===== config.mk =====
export PLATFORM = ihp-sg13g2
export DESIGN_NAME = kalman_state_uart_tx_flat
export DESIGN_NICKNAME = d
export VERILOG_FILES = /design/src/rtl/kalman_state_uart_tx_if.sv /design/src/rtl/kalman_state_uart_tx.sv /design/src/flat_wrapper.sv
export SDC_FILE = /design/constraint.sdc
export NUM_CORES = 1
export LEC_CHECK = 0
export BUFFER_PORTS_ARGS = -buffer_cell sg13g2_buf_2
export CAP_MARGIN = 5
export CORE_MARGIN = 25
export CORE_UTILIZATION = 45
export CTS_BUF_LIST = sg13g2_buf_2
export DETAILED_ROUTE_END_ITERATION = 10
export GPL_TIMING_DRIVEN = 0
export PLACE_DENSITY = 0.79
export REMOVE_ABC_BUFFERS = 1
export SLEW_MARGIN = 40
export SYNTH_ARGS = -nofsm -noshare
export SYNTH_HDL_FRONTEND = slang
export SYNTH_SLANG_ARGS = --single-unit

===== constraint.sdc =====
create_clock -name clk -period 1.4 [get_ports clk]
set_clock_uncertainty 0.2 [all_clocks]
set_input_delay 0.14 -clock clk [delete_from_list [all_inputs] [get_ports clk]]
set_output_delay 0.14 -clock clk [all_outputs]
set_load 0.005 [all_outputs]

===== src/rtl/kalman_state_uart_tx_if.sv =====
// kalman_state_uart_tx_if
//   Bundles the filter-to-UART handshake for kalman_state_uart_tx.
//   master : filter side, drives State/send and observes status + tx line.
//   slave  : UART transmitter side.
//   Signals: State[0:nos-1] (WIDTH bits each), send, busy, done, overrun, tx.
interface kalman_state_uart_tx_if #(
   parameter int WIDTH = 16,
   parameter int nos   = 3
);
   logic [WIDTH-1:0] State [0:nos-1];
   logic             send;
   logic             busy;
   logic             done;
   logic             overrun;
   logic             tx;

   modport master (
      output State,
      output send,
      input  busy,
      input  done,
      input  overrun,
      input  tx
   );

   modport slave (
      input  State,
      input  send,
      output busy,
      output done,
      output overrun,
      output tx
   );
endinterface


===== src/rtl/kalman_state_uart_tx.sv =====
// kalman_state_uart_tx
//   Snapshots the Kalman filter state vector on a send request and serialises
//   it as a UART 8N1 frame: HEADER, then State[0..nos-1], each word MSB byte
//   first. Bytes are sent back-to-back with no idle gap.
//   Optional macro KALMAN_UART_CHECKSUM_EN appends one byte holding the XOR of
//   all data bytes (HEADER excluded).
// Ports:
//   clk    : system clock
//   reset  : asynchronous active-low reset
//   clk_en : global clock enable; all state advances only when high
//   bus    : slave modport carrying State, send, busy, done, overrun, tx
module kalman_state_uart_tx #(
   parameter int         WIDTH        = 16,
   parameter int         nos          = 3,
   parameter int         CLKS_PER_BIT = 868,
   parameter logic [7:0] HEADER       = 8'hA5
) (
   input logic                   clk,
   input logic                   reset,
   input logic                   clk_en,
   kalman_state_uart_tx_if.slave bus
);
   localparam int DATA_BYTES = nos * WIDTH / 8;
`ifdef KALMAN_UART_CHECKSUM_EN
   localparam int N_BYTES    = DATA_BYTES + 2;
`else
   localparam int N_BYTES    = DATA_BYTES + 1;
`endif
   localparam int SHADOW_W   = nos * WIDTH;
   localparam int BAUD_W     = $clog2(CLKS_PER_BIT);
   localparam int IDX_W      = $clog2(N_BYTES + 1);

   localparam logic [1:0] IDLE  = 2'd0;
   localparam logic [1:0] START = 2'd1;
   localparam logic [1:0] DATA  = 2'd2;
   localparam logic [1:0] STOP  = 2'd3;

   localparam logic [BAUD_W-1:0] BAUD_LAST = BAUD_W'(CLKS_PER_BIT - 1);
   localparam logic [IDX_W-1:0]  IDX_LAST  = IDX_W'(N_BYTES - 1);

   logic [1:0]          state_q,   state_d;
   logic [BAUD_W-1:0]   baud_q,    baud_d;
   logic [2:0]          bit_q,     bit_d;
   logic [IDX_W-1:0]    idx_q,     idx_d;
   logic [7:0]          byte_q,    byte_d;
   logic [SHADOW_W-1:0] shadow_q,  shadow_d;
   logic                tx_q,      tx_d;
   logic                done_q,    done_d;
   logic                overrun_q, overrun_d;
`ifdef KALMAN_UART_CHECKSUM_EN
   logic [7:0]          csum_q,    csum_d;
`endif
   logic [SHADOW_W-1:0] state_flat;
   logic                bit_end;

   // State[0] lands in the top bits so the shadow can be shifted out MSB-byte first.
   always_comb begin
      state_flat = '0;
      for (int unsigned w = 0; w < nos; w++) begin
         state_flat[(nos - 1 - w) * WIDTH +: WIDTH] = bus.State[w];
      end
   end

   always_comb begin
      state_d   = state_q;
      baud_d    = baud_q;
      bit_d     = bit_q;
      idx_d     = idx_q;
      byte_d    = byte_q;
      shadow_d  = shadow_q;
      tx_d      = tx_q;
      done_d    = done_q;
      overrun_d = overrun_q;
`ifdef KALMAN_UART_CHECKSUM_EN
      csum_d    = csum_q;
`endif
      bit_end   = (baud_q == BAUD_LAST);

      if (clk_en) begin
         done_d = 1'b0;
         if (state_q != IDLE) begin
            baud_d = bit_end ? '0 : baud_q + BAUD_W'(1);
         end

         case (state_q)
            IDLE: begin
               if (bus.send) begin
                  state_d  = START;
                  tx_d     = 1'b0;
                  baud_d   = '0;
                  idx_d    = '0;
                  byte_d   = HEADER;
                  shadow_d = state_flat;
`ifdef KALMAN_UART_CHECKSUM_EN
                  csum_d   = '0;
`endif
               end
            end
            START: begin
               if (bit_end) begin
                  state_d = DATA;
                  bit_d   = '0;
                  tx_d    = byte_q[0];
               end
            end
            DATA: begin
               // byte_q is shifted right per bit, so the next bit is always byte_q[1].
               if (bit_end) begin
                  if (bit_q == 3'd7) begin
                     state_d = STOP;
                     tx_d    = 1'b1;
                  end else begin
                     bit_d  = bit_q + 3'd1;
                     byte_d = byte_q >> 1;
                     tx_d   = byte_q[1];
                  end
               end
            end
            STOP: begin
               if (bit_end) begin
                  if (idx_q == IDX_LAST) begin
                     state_d = IDLE;
                     done_d  = 1'b1;
                     tx_d    = 1'b1;
                  end else begin
                     state_d = START;
                     tx_d    = 1'b0;
                     idx_d   = idx_q + IDX_W'(1);
`ifdef KALMAN_UART_CHECKSUM_EN
                     // Checksum accumulates as each data byte leaves the shadow.
                     if (idx_q == IDX_W'(DATA_BYTES)) begin
                        byte_d = csum_q;
                     end else begin
                        byte_d   = shadow_q[SHADOW_W-1 -: 8];
                        shadow_d = shadow_q << 8;
                        csum_d   = csum_q ^ shadow_q[SHADOW_W-1 -: 8];
                     end
`else
                     byte_d   = shadow_q[SHADOW_W-1 -: 8];
                     shadow_d = shadow_q << 8;
`endif
                  end
               end
            end
         endcase

         if (bus.send && (state_q != IDLE)) begin
            overrun_d = 1'b1;
         end
      end
   end

   always_ff @(posedge clk or negedge reset) begin
      if (!reset) begin
         state_q   <= IDLE;
         baud_q    <= '0;
         bit_q     <= '0;
         idx_q     <= '0;
         byte_q    <= '0;
         shadow_q  <= '0;
         tx_q      <= 1'b1;
         done_q    <= 1'b0;
         overrun_q <= 1'b0;
`ifdef KALMAN_UART_CHECKSUM_EN
         csum_q    <= '0;
`endif
      end else begin
         state_q   <= state_d;
         baud_q    <= baud_d;
         bit_q     <= bit_d;
         idx_q     <= idx_d;
         byte_q    <= byte_d;
         shadow_q  <= shadow_d;
         tx_q      <= tx_d;
         done_q    <= done_d;
         overrun_q <= overrun_d;
`ifdef KALMAN_UART_CHECKSUM_EN
         csum_q    <= csum_d;
`endif
      end
   end

   assign bus.tx      = tx_q;
   assign bus.busy    = (state_q != IDLE);
   assign bus.done    = done_q;
   assign bus.overrun = overrun_q;
endmodule

===== src/flat_wrapper.sv =====
// flat-port wrapper written by rule: the top's interface ports become plain ports
module kalman_state_uart_tx_flat 
#(
   parameter int         WIDTH        = 16,
   parameter int         nos          = 3,
   parameter int         CLKS_PER_BIT = 868,
   parameter logic [7:0] HEADER       = 8'hA5
)
  (clk, reset, clk_en, bus_State, bus_send, bus_busy, bus_done, bus_overrun, bus_tx);
  kalman_state_uart_tx_if #(.WIDTH(WIDTH), .nos(nos)) bus_i ();
  input logic clk;
  input logic reset;
  input logic clk_en;
  input wire logic [$bits(bus_i.State)-1:0] bus_State;
  input wire logic [$bits(bus_i.send)-1:0] bus_send;
  output wire logic [$bits(bus_i.busy)-1:0] bus_busy;
  output wire logic [$bits(bus_i.done)-1:0] bus_done;
  output wire logic [$bits(bus_i.overrun)-1:0] bus_overrun;
  output wire logic [$bits(bus_i.tx)-1:0] bus_tx;
  assign bus_i.State = {>>{bus_State}};
  assign bus_i.send = bus_send;
  assign bus_busy = bus_i.busy;
  assign bus_done = bus_i.done;
  assign bus_overrun = bus_i.overrun;
  assign bus_tx = bus_i.tx;
  kalman_state_uart_tx #(.WIDTH(WIDTH), .nos(nos), .CLKS_PER_BIT(CLKS_PER_BIT), .HEADER(HEADER)) u_core (.clk(clk), .reset(reset), .clk_en(clk_en), .bus(bus_i));
endmodule

-- Word level (Yosys, flattened, before mapping)
Cells that the tools add are included.
- add/sub/neg operators: 3
- multiply operators: 0
- shift-type cells: 0
- eq/ne operators: 13
- reduce and logical (&&, ||, !) cells: 12
- multiplexer cells: 38
- divide/modulo/power cells: 0
- $lt $le $gt $ge: 0
- bitwise operators: 0
- operators with widths (cell ; number):
    48-bit 2-to-1 mux ; 3
    48-bit one-hot mux with 2 select lines ; 1
    10-bit 2-to-1 mux ; 4
    8-bit 2-to-1 mux ; 5
    8-bit one-hot mux with 3 select lines ; 1
    3-bit 2-to-1 mux ; 6
    5-bit AND reduction ; 3
    3-bit one-hot mux with 2 select lines ; 2
    10-bit by 1-bit adder with 10-bit output (second input constant) ; 1
    10-bit == test (second input constant) ; 1
    2-bit 2-to-1 mux ; 5
    1-bit 2-to-1 mux ; 9
    2-bit by 1-bit != test with 1-bit output (second input constant) ; 4
    2-bit one-hot mux with 4 select lines ; 1
    7-bit AND reduction ; 1
    3-bit by 1-bit adder with 3-bit output (second input constant) ; 2
    3-bit == test (second input constant) ; 2
    2-bit != test (second input constant) ; 3
    6-bit AND reduction ; 1
    2-bit nonzero test ; 3
    2-bit == test (second input constant) ; 2
    1-bit one-hot mux with 4 select lines ; 1
    3-bit nonzero test ; 1
    2-bit by 1-bit == test with 1-bit output (second input constant) ; 1
    other kinds (3) ; 3
- memory bits (writable): 0
- input bits: 52
- word-level logic and storage cells: 75
- memory bits (read-only): 0
- register bits: 77
- memories: 0
- bits in latches: 0

-- Longest topological paths before layout
Gate-level depths: netlist of the first run.
- depth in word-level cells: 5
- depth in mapped cells: 9
- depth with buffers taken out: 6

-- Worst setup path before layout of the first run
Ideal clock, no wire load.
- kind: register to register
- from: register u_core.baud_q[0]
- to: register u_core.idx_q[0]
- data arrival time: 1.075 ns
- path slack: 0.001 ns
- stages on the path, launching flop included: 8
- setup time: 0.124 ns
- required time: 1.076 ns
- path buffers: 2
- cells stage by stage: dfrbpq_1 nand2_2 nor4_2 nand2_2 a21oi_2 buf_4 buf_8 a21oi_1
- longest elaborated chain between the ends: 3
- ends and longest elaborated chain (element ; line ; source):
    start: declaration ; kalman_state_uart_tx.sv:42 ; logic [BAUD_W-1:0] baud_q, baud_d;
    start signal: assignment ; kalman_state_uart_tx.sv:169 ; baud_q <= baud_d;
    10-bit == test ; kalman_state_uart_tx.sv:77 ; bit_end = (baud_q == BAUD_LAST);
    2-bit by 1-bit != test with 1-bit output (no source line) ; -- ;
    5-bit AND reduction (no source line) ; -- ;
    end signal: assignment ; kalman_state_uart_tx.sv:171 ; idx_q <= idx_d;
    end: declaration ; kalman_state_uart_tx.sv:44 ; logic [IDX_W-1:0] idx_q, idx_d;
Every way passes these cells.
A chain may end at the register's enable or synchronous reset.

-- Final worst setup path of the first run
- from: register u_core.baud_q[5]
- to: register u_core.shadow_q[34]
- longest elaborated chain between the ends: 3
- ends and longest elaborated chain (element ; line ; source):
    10-bit == test ; kalman_state_uart_tx.sv:77 ;
    2-bit by 1-bit != test with 1-bit output (no source line) ; -- ;
    5-bit AND reduction (no source line) ; -- ;
    end signal: assignment ; kalman_state_uart_tx.sv:173 ; shadow_q <= shadow_d;
    end: declaration ; kalman_state_uart_tx.sv:46 ; logic [SHADOW_W-1:0] shadow_q, shadow_d;
Every way passes these cells.

==> flow_summary_export.csv, run 1 <==
group,metric,value,unit
yosys,synthSimpleGateAreaFrac,12.3,%
yosys,avgSynthCellArea,16.7,um2
place,place.gp.congestion,0.505,
timing,finalSetupViolations,54,
yosys,yosys.area.top_type,"dfrbpq_1",
critical_path,path_cells,"and2_1 > and3_2 > and4_2 > buf_8 > buf_16 > a22oi_1 > o21ai_1",
clock_tree,root_buffer,"buf_2",
yosys,netlist_area,6660,um2
die,die_y,172,um
yosys,synthMuxAreaShare,1.64,%
timing,rsz0062_at_grt,"true",
timing,slew_headroom,89.2,%
timing,drv_fanout,1,
clock_tree,clk_latency,0.34,ns
yosys,synth_compound_area_share,20.1,%
finish,stdcell_count,585,
yosys,ys_ff_latch,77,
timing,hold_viol,0,
timing,period_minus_slack,1.52,ns
critical_path,critPathLaunch,"u_core.baud_q[5]",
finish,nNetsFinal,636,
timing,max_freq,659,MHz
routing,num_vias,4082,
timing,tns,-3.73,ns
pwr,peakVddDrop,5580,uV
yosys,synth_area_leaders,"dfrbpq_1 (57%), o21ai_1 (8.4%), a22oi_1 (7.8%), inv_1 (5.5%), nand2_1 (2.9%)",
critical_path,r2r_start,"u_core.baud_q[5]",
die,die_w,172,um
pwr,p_leak,410,nW
routing,wire_per_inst,30.6,um
critical_path,required,1.41,ns
routing,dr.pass1.iters,5,
die,die_area,29500,um2
finish,n_fill_cell,593,
timing,worst_slew_pin_slew,0.271,ns
pwr,powerDensity,438,nW/um2
clock_tree,cts_made_buffers,17,
global_route,grt_pass1_wl,25100,um
critical_path,crit_fanout,8,
pwr,pwr-share-clk,18.4,%
yosys,syn_inst,399,
critical_path,max_stage_delay,0.28,ns
clock_tree,cts_num_sinks,77,
run,maxCapViolCount,0,
yosys,synth_most_common_cell,"dfrbpq_1",
routing,postRouteAntennaNets,0,
yosys,yosys_most_used_dff,"dfrbpq_1",
die,ios,56,
routing,drc,0,
timing,maxSlewViolCount,0,
die,tap_cells,0,
pwr,combPwrFrac,9.4,%
finish,area_growth,37.7,%
status,violations,"max-fanout violations, negative setup slack",
place,port_buffers,55,
critical_path,slowest_stage,"and4_2",
yosys,ys_top_cells_by_count,"dfrbpq_1 (77), inv_1 (67), o21ai_1 (62)",
global_route,grt_pass1_vias,3676,
die,initial_core_util,47.0,%
finish,layout-drive-gt1-share,22.4,%
place,dp_hpwl,9650,um
timing,finalCritPeriodShare,108,%
clock_tree,clockBufferDepth,2,
pwr,power_frac_seq,72.2,%
status,outcome,"finished with violations",
place,dp_cells,474,
die,core_area,14200,um2
timing,finalWorstSetupSlack,-0.118,ns
yosys,synthDistinctLibCells,30,
global_route,antenna_found_initial,0,
routing,wirelength,17900,um
critical_path,critPathKind,"reg2reg",
yosys,yosysSeqAreaShare,56.7,%
timing,holdWs,0.0948,ns
global_route,grt_max_degree,17,
min_path,hp-start,"u_core.bus.overrun",
routing,viasPerCell,6.98,
finish,multi_input_area,2350,um2
critical_path,arrival,1.53,ns
pwr,p_int,0.00326,W
critical_path,startpoint_type,"register",
finish,seq_area,3780,um2
die,rows,31,
yosys,synth_comb_area_leader,"compound AO/OA/AOI/OAI gates",
clock_tree,cts_tree,"done",
global_route,track_usage,7.50,%
routing,drt_iter0_markers,425,
finish,n_antenna_cell,0,
clock_tree,htreeDepth,4,
min_path,hp-class,"reg2reg",
clock_tree,path_clk_slew,0.08,ns
pwr,switchingPower,0.000753,W
yosys,yosysWarnings,1,
yosys,synthXorXnorAreaFrac,0.436,%
critical_path,cp-end-kind,"register",
global_route,grt_overflow,0,
yosys,netlist.area_leader.share,56.7,%
pwr,switching_share,18.8,%
worst max-delay path: cells and delay by family, from the launching register on:
family / cells / cell delay (ns)
buf+inv: 2 / 0.19
flops: 1 / 0.22
simple gates: 3 / 0.65
compound gates: 2 / 0.13
flip-flops by register name, indices dropped and copies added (netlist names):
name                flops
u_core.bus.overrun      1
u_core.bus.done         1
u_core.baud_q          10
u_core.shadow_q        48
u_core.state_q          2
u_core.byte_q           8
u_core.bit_q            3
u_core.bus.tx           1
u_core.idx_q            3
final timing paths:
kind	to	slack, ns	cells after the start
worst max register to register	u_core.shadow_q[34]	-0.12	7
max in group asynchronous	u_core.baud_q[3]	0.09	5
worst min-delay path	u_core.bus.overrun	0.09	1
worst max-delay path	u_core.shadow_q[34]	-0.12	7
worst min register to register	u_core.bus.overrun	0.09	1
min in group asynchronous	u_core.state_q[0]	0.30	3
what timing repair did:
| action | 4_1_cts | 5_1_grt |
|---|---|---|
| endpoints found under the setup margin | 74 | 73 |
| hold buffers | 53 | 0 |
| pin swaps | 20 | 13 |
| setup buffers | 23 | 21 |
| hold endpoints to repair | 56 | 0 |
| gates resized for setup | 62 | 34 |
per-layer routing:
| layer | up-vias | wire [um] | part of all wire, % | global-route usage, % |
|---|---|---|---|---|
| Metal1 | 1815 | - | - | - |
| Metal2 | 1909 | 8880 | 50 | 20.6 |
| Metal3 | 350 | 6560 | 37 | 9.82 |
| Metal4 | 8 | 2470 | 14 | 0.898 |
| Metal5 | - | 18 | 0.10 | 0 |
area by class of cell:
| cell class | instances | area share (%) |
|---|---|---|
| multi-input cells | 230 | 25.6 |
| clock buffers | 17 | 1.68 |
| repair buffers | 191 | 27.1 |
| flip-flops and latches | 77 | 41.3 |
| inverters | 67 | 4.14 |
| clock inverters | 3 | 0.178 |
cells in the final DEF, fill, tap and decap left out, types with 2 or more instances in the layout:
cell type,n
a21oi_1,8
a21oi_2,4
nor4_2,2
nand2_1,27
nand3_1,12
and3_2,2
dfrbpq_2,6
o21ai_1,62
buf_16,7
nor3_1,5
buf_1,51
buf_8,12
or4_1,2
xnor2_1,2
a22oi_1,48
a21o_1,8
mux2_1,6
buf_2,79
nor2_1,10
a221oi_1,2
nand2_2,2
nor2_2,4
dfrbpq_1,71
buf_4,6
inv_1,68
and4_2,3
and2_1,7
dlygate4sd3_1,53
nand4_1,7
power by group through the flow:
| stage | sequential (W) | combinational, W | clock, W |
|---|---|---|---|
| finish | 0.00290 | 0.000378 | 0.000738 |
| global route | 0.00290 | 0.000410 | 0.000822 |
| CTS | 0.00289 | 0.000322 | 0.000722 |
| detailed placement | 0.00294 | 0.000226 | 0 |
| global placement | 0.00293 | 0.000199 | 0 |
| floorplan | 0.00292 | 0.000112 | 0 |
through the flow:
stage / area (um2) / utilization (%) / setup slack [ns] / power, W
after floorplan: 6440 / - / -0.943 / 0.00303
after global placement: 6940 / 48.9 / -1.60 / 0.00313
after detailed placement: 7260 / 51.2 / -0.685 / 0.00316
after CTS: 8790 / 62.0 / -0.0899 / 0.00394
after global routing: 9170 / 64.7 / -0.188 / 0.00413
final: 9170 / 64.7 / -0.118 / 0.00401
cells by family after synthesis:
group                     Yosys count
buffers and inverters              92
DFF                                77
AOI/OAI and AO/OA                 133
and+or+nand+nor                    89
xor gates and xnor gates            2
muxes                               6
(Power assumes the default switching activity.)
==> inputs of run 2 (changes only) <==
--- a/config.mk
+++ b/config.mk
@@ -13,7 +13,6 @@
 export DETAILED_ROUTE_END_ITERATION = 10
 export GPL_TIMING_DRIVEN = 0
 export PLACE_DENSITY = 0.79
-export REMOVE_ABC_BUFFERS = 1
 export SLEW_MARGIN = 40
 export SYNTH_ARGS = -nofsm -noshare
 export SYNTH_HDL_FRONTEND = slang
==> run 2 against run 1 <==
  * The run still ends with max-fanout violations, negative setup slack unresolved
  * Sequential power barely moved
  * Register-to-register slack worse by 0.03 ns
  * Fmax shrank 1.6%
  * Worst setup slack got worse by 0.025 ns
  * Non-clock buffer count rose by 7
  * Hold slack got worse by 0.055 ns
  * Clock power down 2%
  * Cell area rose by 1.8%
  * Wire length down 0.76%
  * Largest cell class unchanged
==> flow_summary_export.csv, run 2 (same netlist as run 1, synthesis figures left out) <==
group,metric,value,unit
status,outcome,"finished with violations",
status,violations,"max-fanout violations, negative setup slack",
place,place_ws,-0.725,ns
finish,layout-drive-gt1-share,24.2,%
place,dp_hpwl,10600,um
finish,nNetsFinal,643,
critical_path,crit_fanout,8,
global_route,grt_pass1_vias,3707,
clock_tree,clk_latency,0.34,ns
critical_path,critPathLaunch,"u_core.idx_q[0]",
finish,layout_commonest_cell,"buf_2",
pwr,p_leak,402,nW
clock_tree,path_clk_slew,0.07,ns
critical_path,cp-end-kind,"register",
routing,drt_iter0_markers,372,
die,die_w,172,um
routing,drc,0,
global_route,antenna_found_initial,0,
routing,viasPerCell,6.79,
finish,fin_area,9330,um2
die,die_area,29500,um2
finish,n_antenna_cell,0,
timing,tns,-4.24,ns
timing,finalSetupViolations,58,
routing,postRouteAntennaNets,0,
place,place.gp.congestion,0.530,
critical_path,startpoint_type,"register",
routing,top_layer_used,"Metal5",
timing,slew_headroom,89.7,%
routing,route.metal3.wl,6720,um
global_route,grt_pass1_wl,25900,um
run,maxCapViolCount,0,
clock_tree,clockBufferDepth,2,
critical_path,path_cells,"nand3b_1 > and2_1 > a21oi_1 > a21oi_2 > buf_8 > buf_16 > buf_16 > buf_16 > o21ai_1",
die,die_y,172,um
critical_path,cp_common_cell,"buf_16",
critical_path,max_stage_delay,0.23,ns
timing,finalWorstSetupSlack,-0.143,ns
pwr,powerDensity,428,nW/um2
place,port_buffers,54,
timing,period_minus_slack,1.54,ns
min_path,hp-start,"clk_en",
critical_path,arrival,1.53,ns
routing,num_vias,4022,
clock_tree,cts_tree,"done",
critical_path,required,1.39,ns
finish,area_growth,40.1,%
timing,finalCritPeriodShare,110,%
timing,worst_slew_pin_slew,0.259,ns
die,core_area,14200,um2
clock_tree,htreeDepth,4,
global_route,grt_max_degree,17,
timing,max_freq,648,MHz
finish,largest_register_ff_count,48,
place,placed_cell_area,7380,um2
finish,n_fill_cell,602,
clock_tree,cts_num_sinks,77,
pwr,peakVddDrop,4850,uV
routing,dr_wl_metal4,1950,um
timing,maxSlewViolCount,0,
timing,drv_fanout,1,
routing,dr.pass1.iters,5,
routing,wl_metal2,9090,um
critical_path,r2r_setup_slack,-0.14,ns
finish,largest_register,"u_core.shadow_q",
critical_path,r2r_start,"u_core.idx_q[0]",
yosys,syn_nets,451,
global_route,grt_overflow,0,
routing,wirelength,17800,um
die,tap_cells,0,
routing,wire_per_inst,30.1,um
timing,hold_viol,0,
die,ios,56,
clock_tree,cts_made_buffers,17,
critical_path,critPathKind,"reg2reg",
pwr,p_total,0.00399,W
die,rows,31,
critical_path,slowest_stage,"dfrbpq_1",
min_path,hp-class,"in2reg",
die,initial_core_util,47.0,%
finish,largestRegisters,"u_core.shadow_q x48, u_core.baud_q x10, u_core.byte_q x8",
timing,rsz0062_at_grt,"true",
clock_tree,root_buffer,"buf_2",
finish,final_cell_mix,"buf_2 (84), dfrbpq_1 (69), inv_1 (68)",
global_route,track_usage,7.84,%
[run 2: changes by cell type in the layout (fill, tap and decap cells not counted), sizes merged]
cell / delta
buf: +8
dlygate4sd3: -1
[run 2: critical path: cells and delay by family, from the launching register on]
kind | cells | cell delay [ns]
buffers and inverters | 4 | 0.33
flip-flops | 1 | 0.23
AND/OR/NAND/NOR | 2 | 0.33
AO/OA/AOI/OAI | 3 | 0.32
[run 2: repair_timing]
| item | CTS | global route |
|---|---|---|
| pin swaps | 37 | 43 |
| cloned | 0 | 0 |
| endpoints found under the hold margin | 58 | 0 |
| hold buffers | 52 | 0 |
| setup endpoints to repair | 73 | 77 |
| gates resized for setup | 63 | 43 |
| setup buffers | 27 | 16 |
[run 2: final timing paths]
path,end,cells after the start
max in group asynchronous,u_core.shadow_q[8],5
worst min register to register,u_core.bus.overrun,1
min in group asynchronous,u_core.shadow_q[24],3
worst min-delay path,u_core.bus.done,4
worst max-delay path,u_core.shadow_q[43],9
worst max register to register,u_core.shadow_q[43],9
[run 2: layout make-up]
type	instances	area, um2	area share (%)
clock buffer	17	154	1.65
timing repair buffer	179	2330	25.0
sequential	77	3790	40.6
multi-input combinational	230	2340	25.1
buffer	19	330	3.54
clock inverter	3	16.3	0.175
inverter	67	372	3.99
[run 2: metal layers]
layer	vias up	GRT usage, %
Metal1	1823	-
Metal2	1892	21.6
Metal5	-	0
Metal3	301	10.4
Metal4	6	0.712
[run 2: stage by stage]
stage	util, %	cells	hold WS [ns]
after floorplan	-	399	0.0356
after global placement	50.4	453	0.0717
after detailed placement	52.1	485	0.0778
after CTS	62.9	579	0.0145
after global routing	65.8	592	0.0333
final	65.8	592	0.0395
[run 2: power breakdown]
group / internal (W) / switching [W]
sequential: 0.00283 / 0.0000713
combinational: 0.000199 / 0.000174
clock: 0.000243 / 0.000480
==> inputs of run 3 (changes only) <==
--- a/config.mk
+++ b/config.mk
@@ -12,7 +12,7 @@
 export CTS_BUF_LIST = sg13g2_buf_2
 export DETAILED_ROUTE_END_ITERATION = 10
 export GPL_TIMING_DRIVEN = 0
-export PLACE_DENSITY = 0.79
+export PLACE_DENSITY = 0.77
 export SLEW_MARGIN = 40
 export SYNTH_ARGS = -nofsm -noshare
 export SYNTH_HDL_FRONTEND = slang
==> constraint.sdc (replaced) <==
create_clock -name clk -period 1.58 [get_ports clk]
set_clock_uncertainty 0.2 [all_clocks]
set_input_delay 0.158 -clock clk [delete_from_list [all_inputs] [get_ports clk]]
set_output_delay 0.158 -clock clk [all_outputs]
set_load 0.005 [all_outputs]
==> run 3 against run 2 <==
  * The run ends with max-fanout violations unresolved
  * Cell area fell by 6.9%
  * Sequential power down 12%
  * Power fell by 12%
  * Largest cell class unchanged
  * Register-to-register slack improved by 0.18 ns
  * Non-clock buffer count fell by 16
==> flow_summary_export.csv, run 3 (same netlist as run 1, synthesis figures left out) <==
group,metric,value,unit
die,core_area,14200,um2
critical_path,arrival,1.54,ns
finish,n_fill_cell,682,
routing,route.metal3.wl,6030,um
global_route,grt_pass1_wl,23900,um
critical_path,required,1.58,ns
yosys,syn_nets,451,
place,dp_hpwl,10600,um
finish,n_antenna_cell,0,
status,violations,"max-fanout violations",
timing,finalSetupViolations,0,
place,port_buffers,54,
status,outcome,"finished with violations",
routing,dr.pass1.iters,4,
finish,seq_area,3780,um2
place,place_ws,-0.598,ns
routing,num_vias,3701,
finish,nNetsFinal,627,
critical_path,path_cells,"nand2_2 > nor4_2 > buf_2 > and4_2 > buf_2 > buf_4 > a22oi_1 > o21ai_1",
critical_path,critPathKind,"reg2reg",
clock_tree,clk_latency,0.33,ns
timing,worst_slew_pin_slew,0.251,ns
routing,wirelength,15700,um
pwr,powerDensity,404,nW/um2
place,placed_cell_area,7400,um2
clock_tree,clockBufferDepth,2,
min_path,hp-class,"in2reg",
clock_tree,cts_made_buffers,17,
die,tap_cells,0,
clock_tree,htreeDepth,4,
routing,wire_per_inst,27.2,um
timing,drv_fanout,1,
die,rows,31,
finish,largest_register_ff_count,48,
finish,stdcell_count,576,
global_route,grt_overflow,0,
routing,dr_wl_metal4,955,um
finish,largestRegisters,"u_core.shadow_q x48, u_core.baud_q x10, u_core.byte_q x8",
die,initial_core_util,47.0,%
finish,multi_input_area,2310,um2
routing,postRouteAntennaNets,0,
finish,largest_register,"u_core.shadow_q",
die,die_w,172,um
place,place.gp.congestion,0.524,
global_route,antenna_found_initial,0,
timing,rsz0062_at_grt,"true",
global_route,track_usage,7.24,%
place,dp_cells,487,
global_route,use_metal2,20.1,%
clock_tree,root_buffer,"buf_2",
timing,period_minus_slack,1.54,ns
global_route,grt_max_degree,17,
routing,drc,0,
critical_path,crit_fanout,8,
timing,finalWorstSetupSlack,0.0398,ns
timing,hold_viol,0,
finish,area_growth,30.5,%
global_route,use_metal3,10.0,%
finish,fin_area,8690,um2
clock_tree,path_clk_slew,0.07,ns
finish,layout-drive-gt1-share,20.8,%
timing,maxSlewViolCount,0,
critical_path,cp_common_cell,"buf_2",
finish,layout_commonest_cell,"buf_2",
global_route,grt_pass1_vias,3564,
die,die_y,172,um
critical_path,startpoint_type,"register",
global_route,use_metal4,0,%
critical_path,max_stage_delay,0.25,ns
die,ios,56,
finish,final_cell_mix,"buf_2 (90), dfrbpq_1 (73), inv_1 (67)",
pwr,peakVddDrop,3640,uV
run,maxCapViolCount,0,
pwr,p_leak,413,nW
timing,max_freq,649,MHz
global_route,busiest_layer,"Metal2",
clock_tree,cts_tree,"done",
critical_path,slowest_stage,"and4_2",
timing,tns,0,ns
timing,holdWs,0.0665,ns
timing,finalCritPeriodShare,97.5,%
timing,slew_headroom,90.0,%
critical_path,cp-end-kind,"register",
routing,viasPerCell,6.43,
routing,drt_iter0_markers,299,
die,die_area,29500,um2
routing,wl_metal2,8670,um
clock_tree,cts_num_sinks,77,
[run 3: cell types whose count changed in the layout (fill, tap and decap cells not counted), sizes merged]
cell / change
buf: -15
dlygate4sd3: -1
[run 3: what timing repair did]
| item | in CTS | in global routing |
|---|---|---|
| endpoints found under the setup margin | 58 | 62 |
| endpoints found under the hold margin | 51 | 0 |
| pin swaps | 4 | 6 |
| hold buffers | 51 | 0 |
| gates resized for setup | 18 | 28 |
| setup buffers | 7 | 16 |
[run 3: where the power goes]
| part | switching (W) | internal [W] |
|---|---|---|
| logic | 0.000143 | 0.000169 |
| clock network | 0.000426 | 0.000215 |
| registers | 0.0000610 | 0.00250 |
| total | 0.000630 | 0.00288 |
[run 3: area by class of cell]
type / instances / area share, %
clock buffer: 17 / 1.77
timing repair buffer: 162 / 21.1
inverter: 67 / 4.26
buffer: 20 / 2.59
multi-input combinational: 230 / 26.6
sequential: 77 / 43.5
clock inverter: 3 / 0.188
[run 3: routing by layer]
metal	up-vias	share of wire, %
Metal1	1785	-
Metal2	1723	55
Metal3	191	39
Metal4	2	6.1
Metal5	-	0.057
[run 3: through the flow]
stage                     util (%)  power (W)
after global routing          61.3    0.00361
after floorplan                  -    0.00269
after CTS                     59.7    0.00348
final                         61.3    0.00351
after global placement        50.4    0.00278
after detailed placement      52.2    0.00280
[run 3: worst max-delay path, delay by kind of cell (launching register included)]
family	cells	cell delay, ns
AO/OA/AOI/OAI	2	0.13
flip-flops	1	0.22
buffers and inverters	3	0.37
AND/OR/NAND/NOR	3	0.48
[run 3: final timing paths]
| kind | from | endpoint | slack, ns | cells past startpoint |
|---|---|---|---|---|
| worst min register to register | u_core.bus.overrun | u_core.bus.overrun | 0.10 | 1 |
| min in group asynchronous | reset | u_core.idx_q[0] | 0.21 | 3 |
| worst max register to register | u_core.baud_q[0] | u_core.shadow_q[14] | 0.04 | 8 |
| worst max-delay path | u_core.baud_q[0] | u_core.shadow_q[14] | 0.04 | 8 |
| worst min-delay path | clk_en | u_core.bus.done | 0.07 | 4 |
| max in group asynchronous | reset | u_core.shadow_q[7] | 0.63 | 4 |
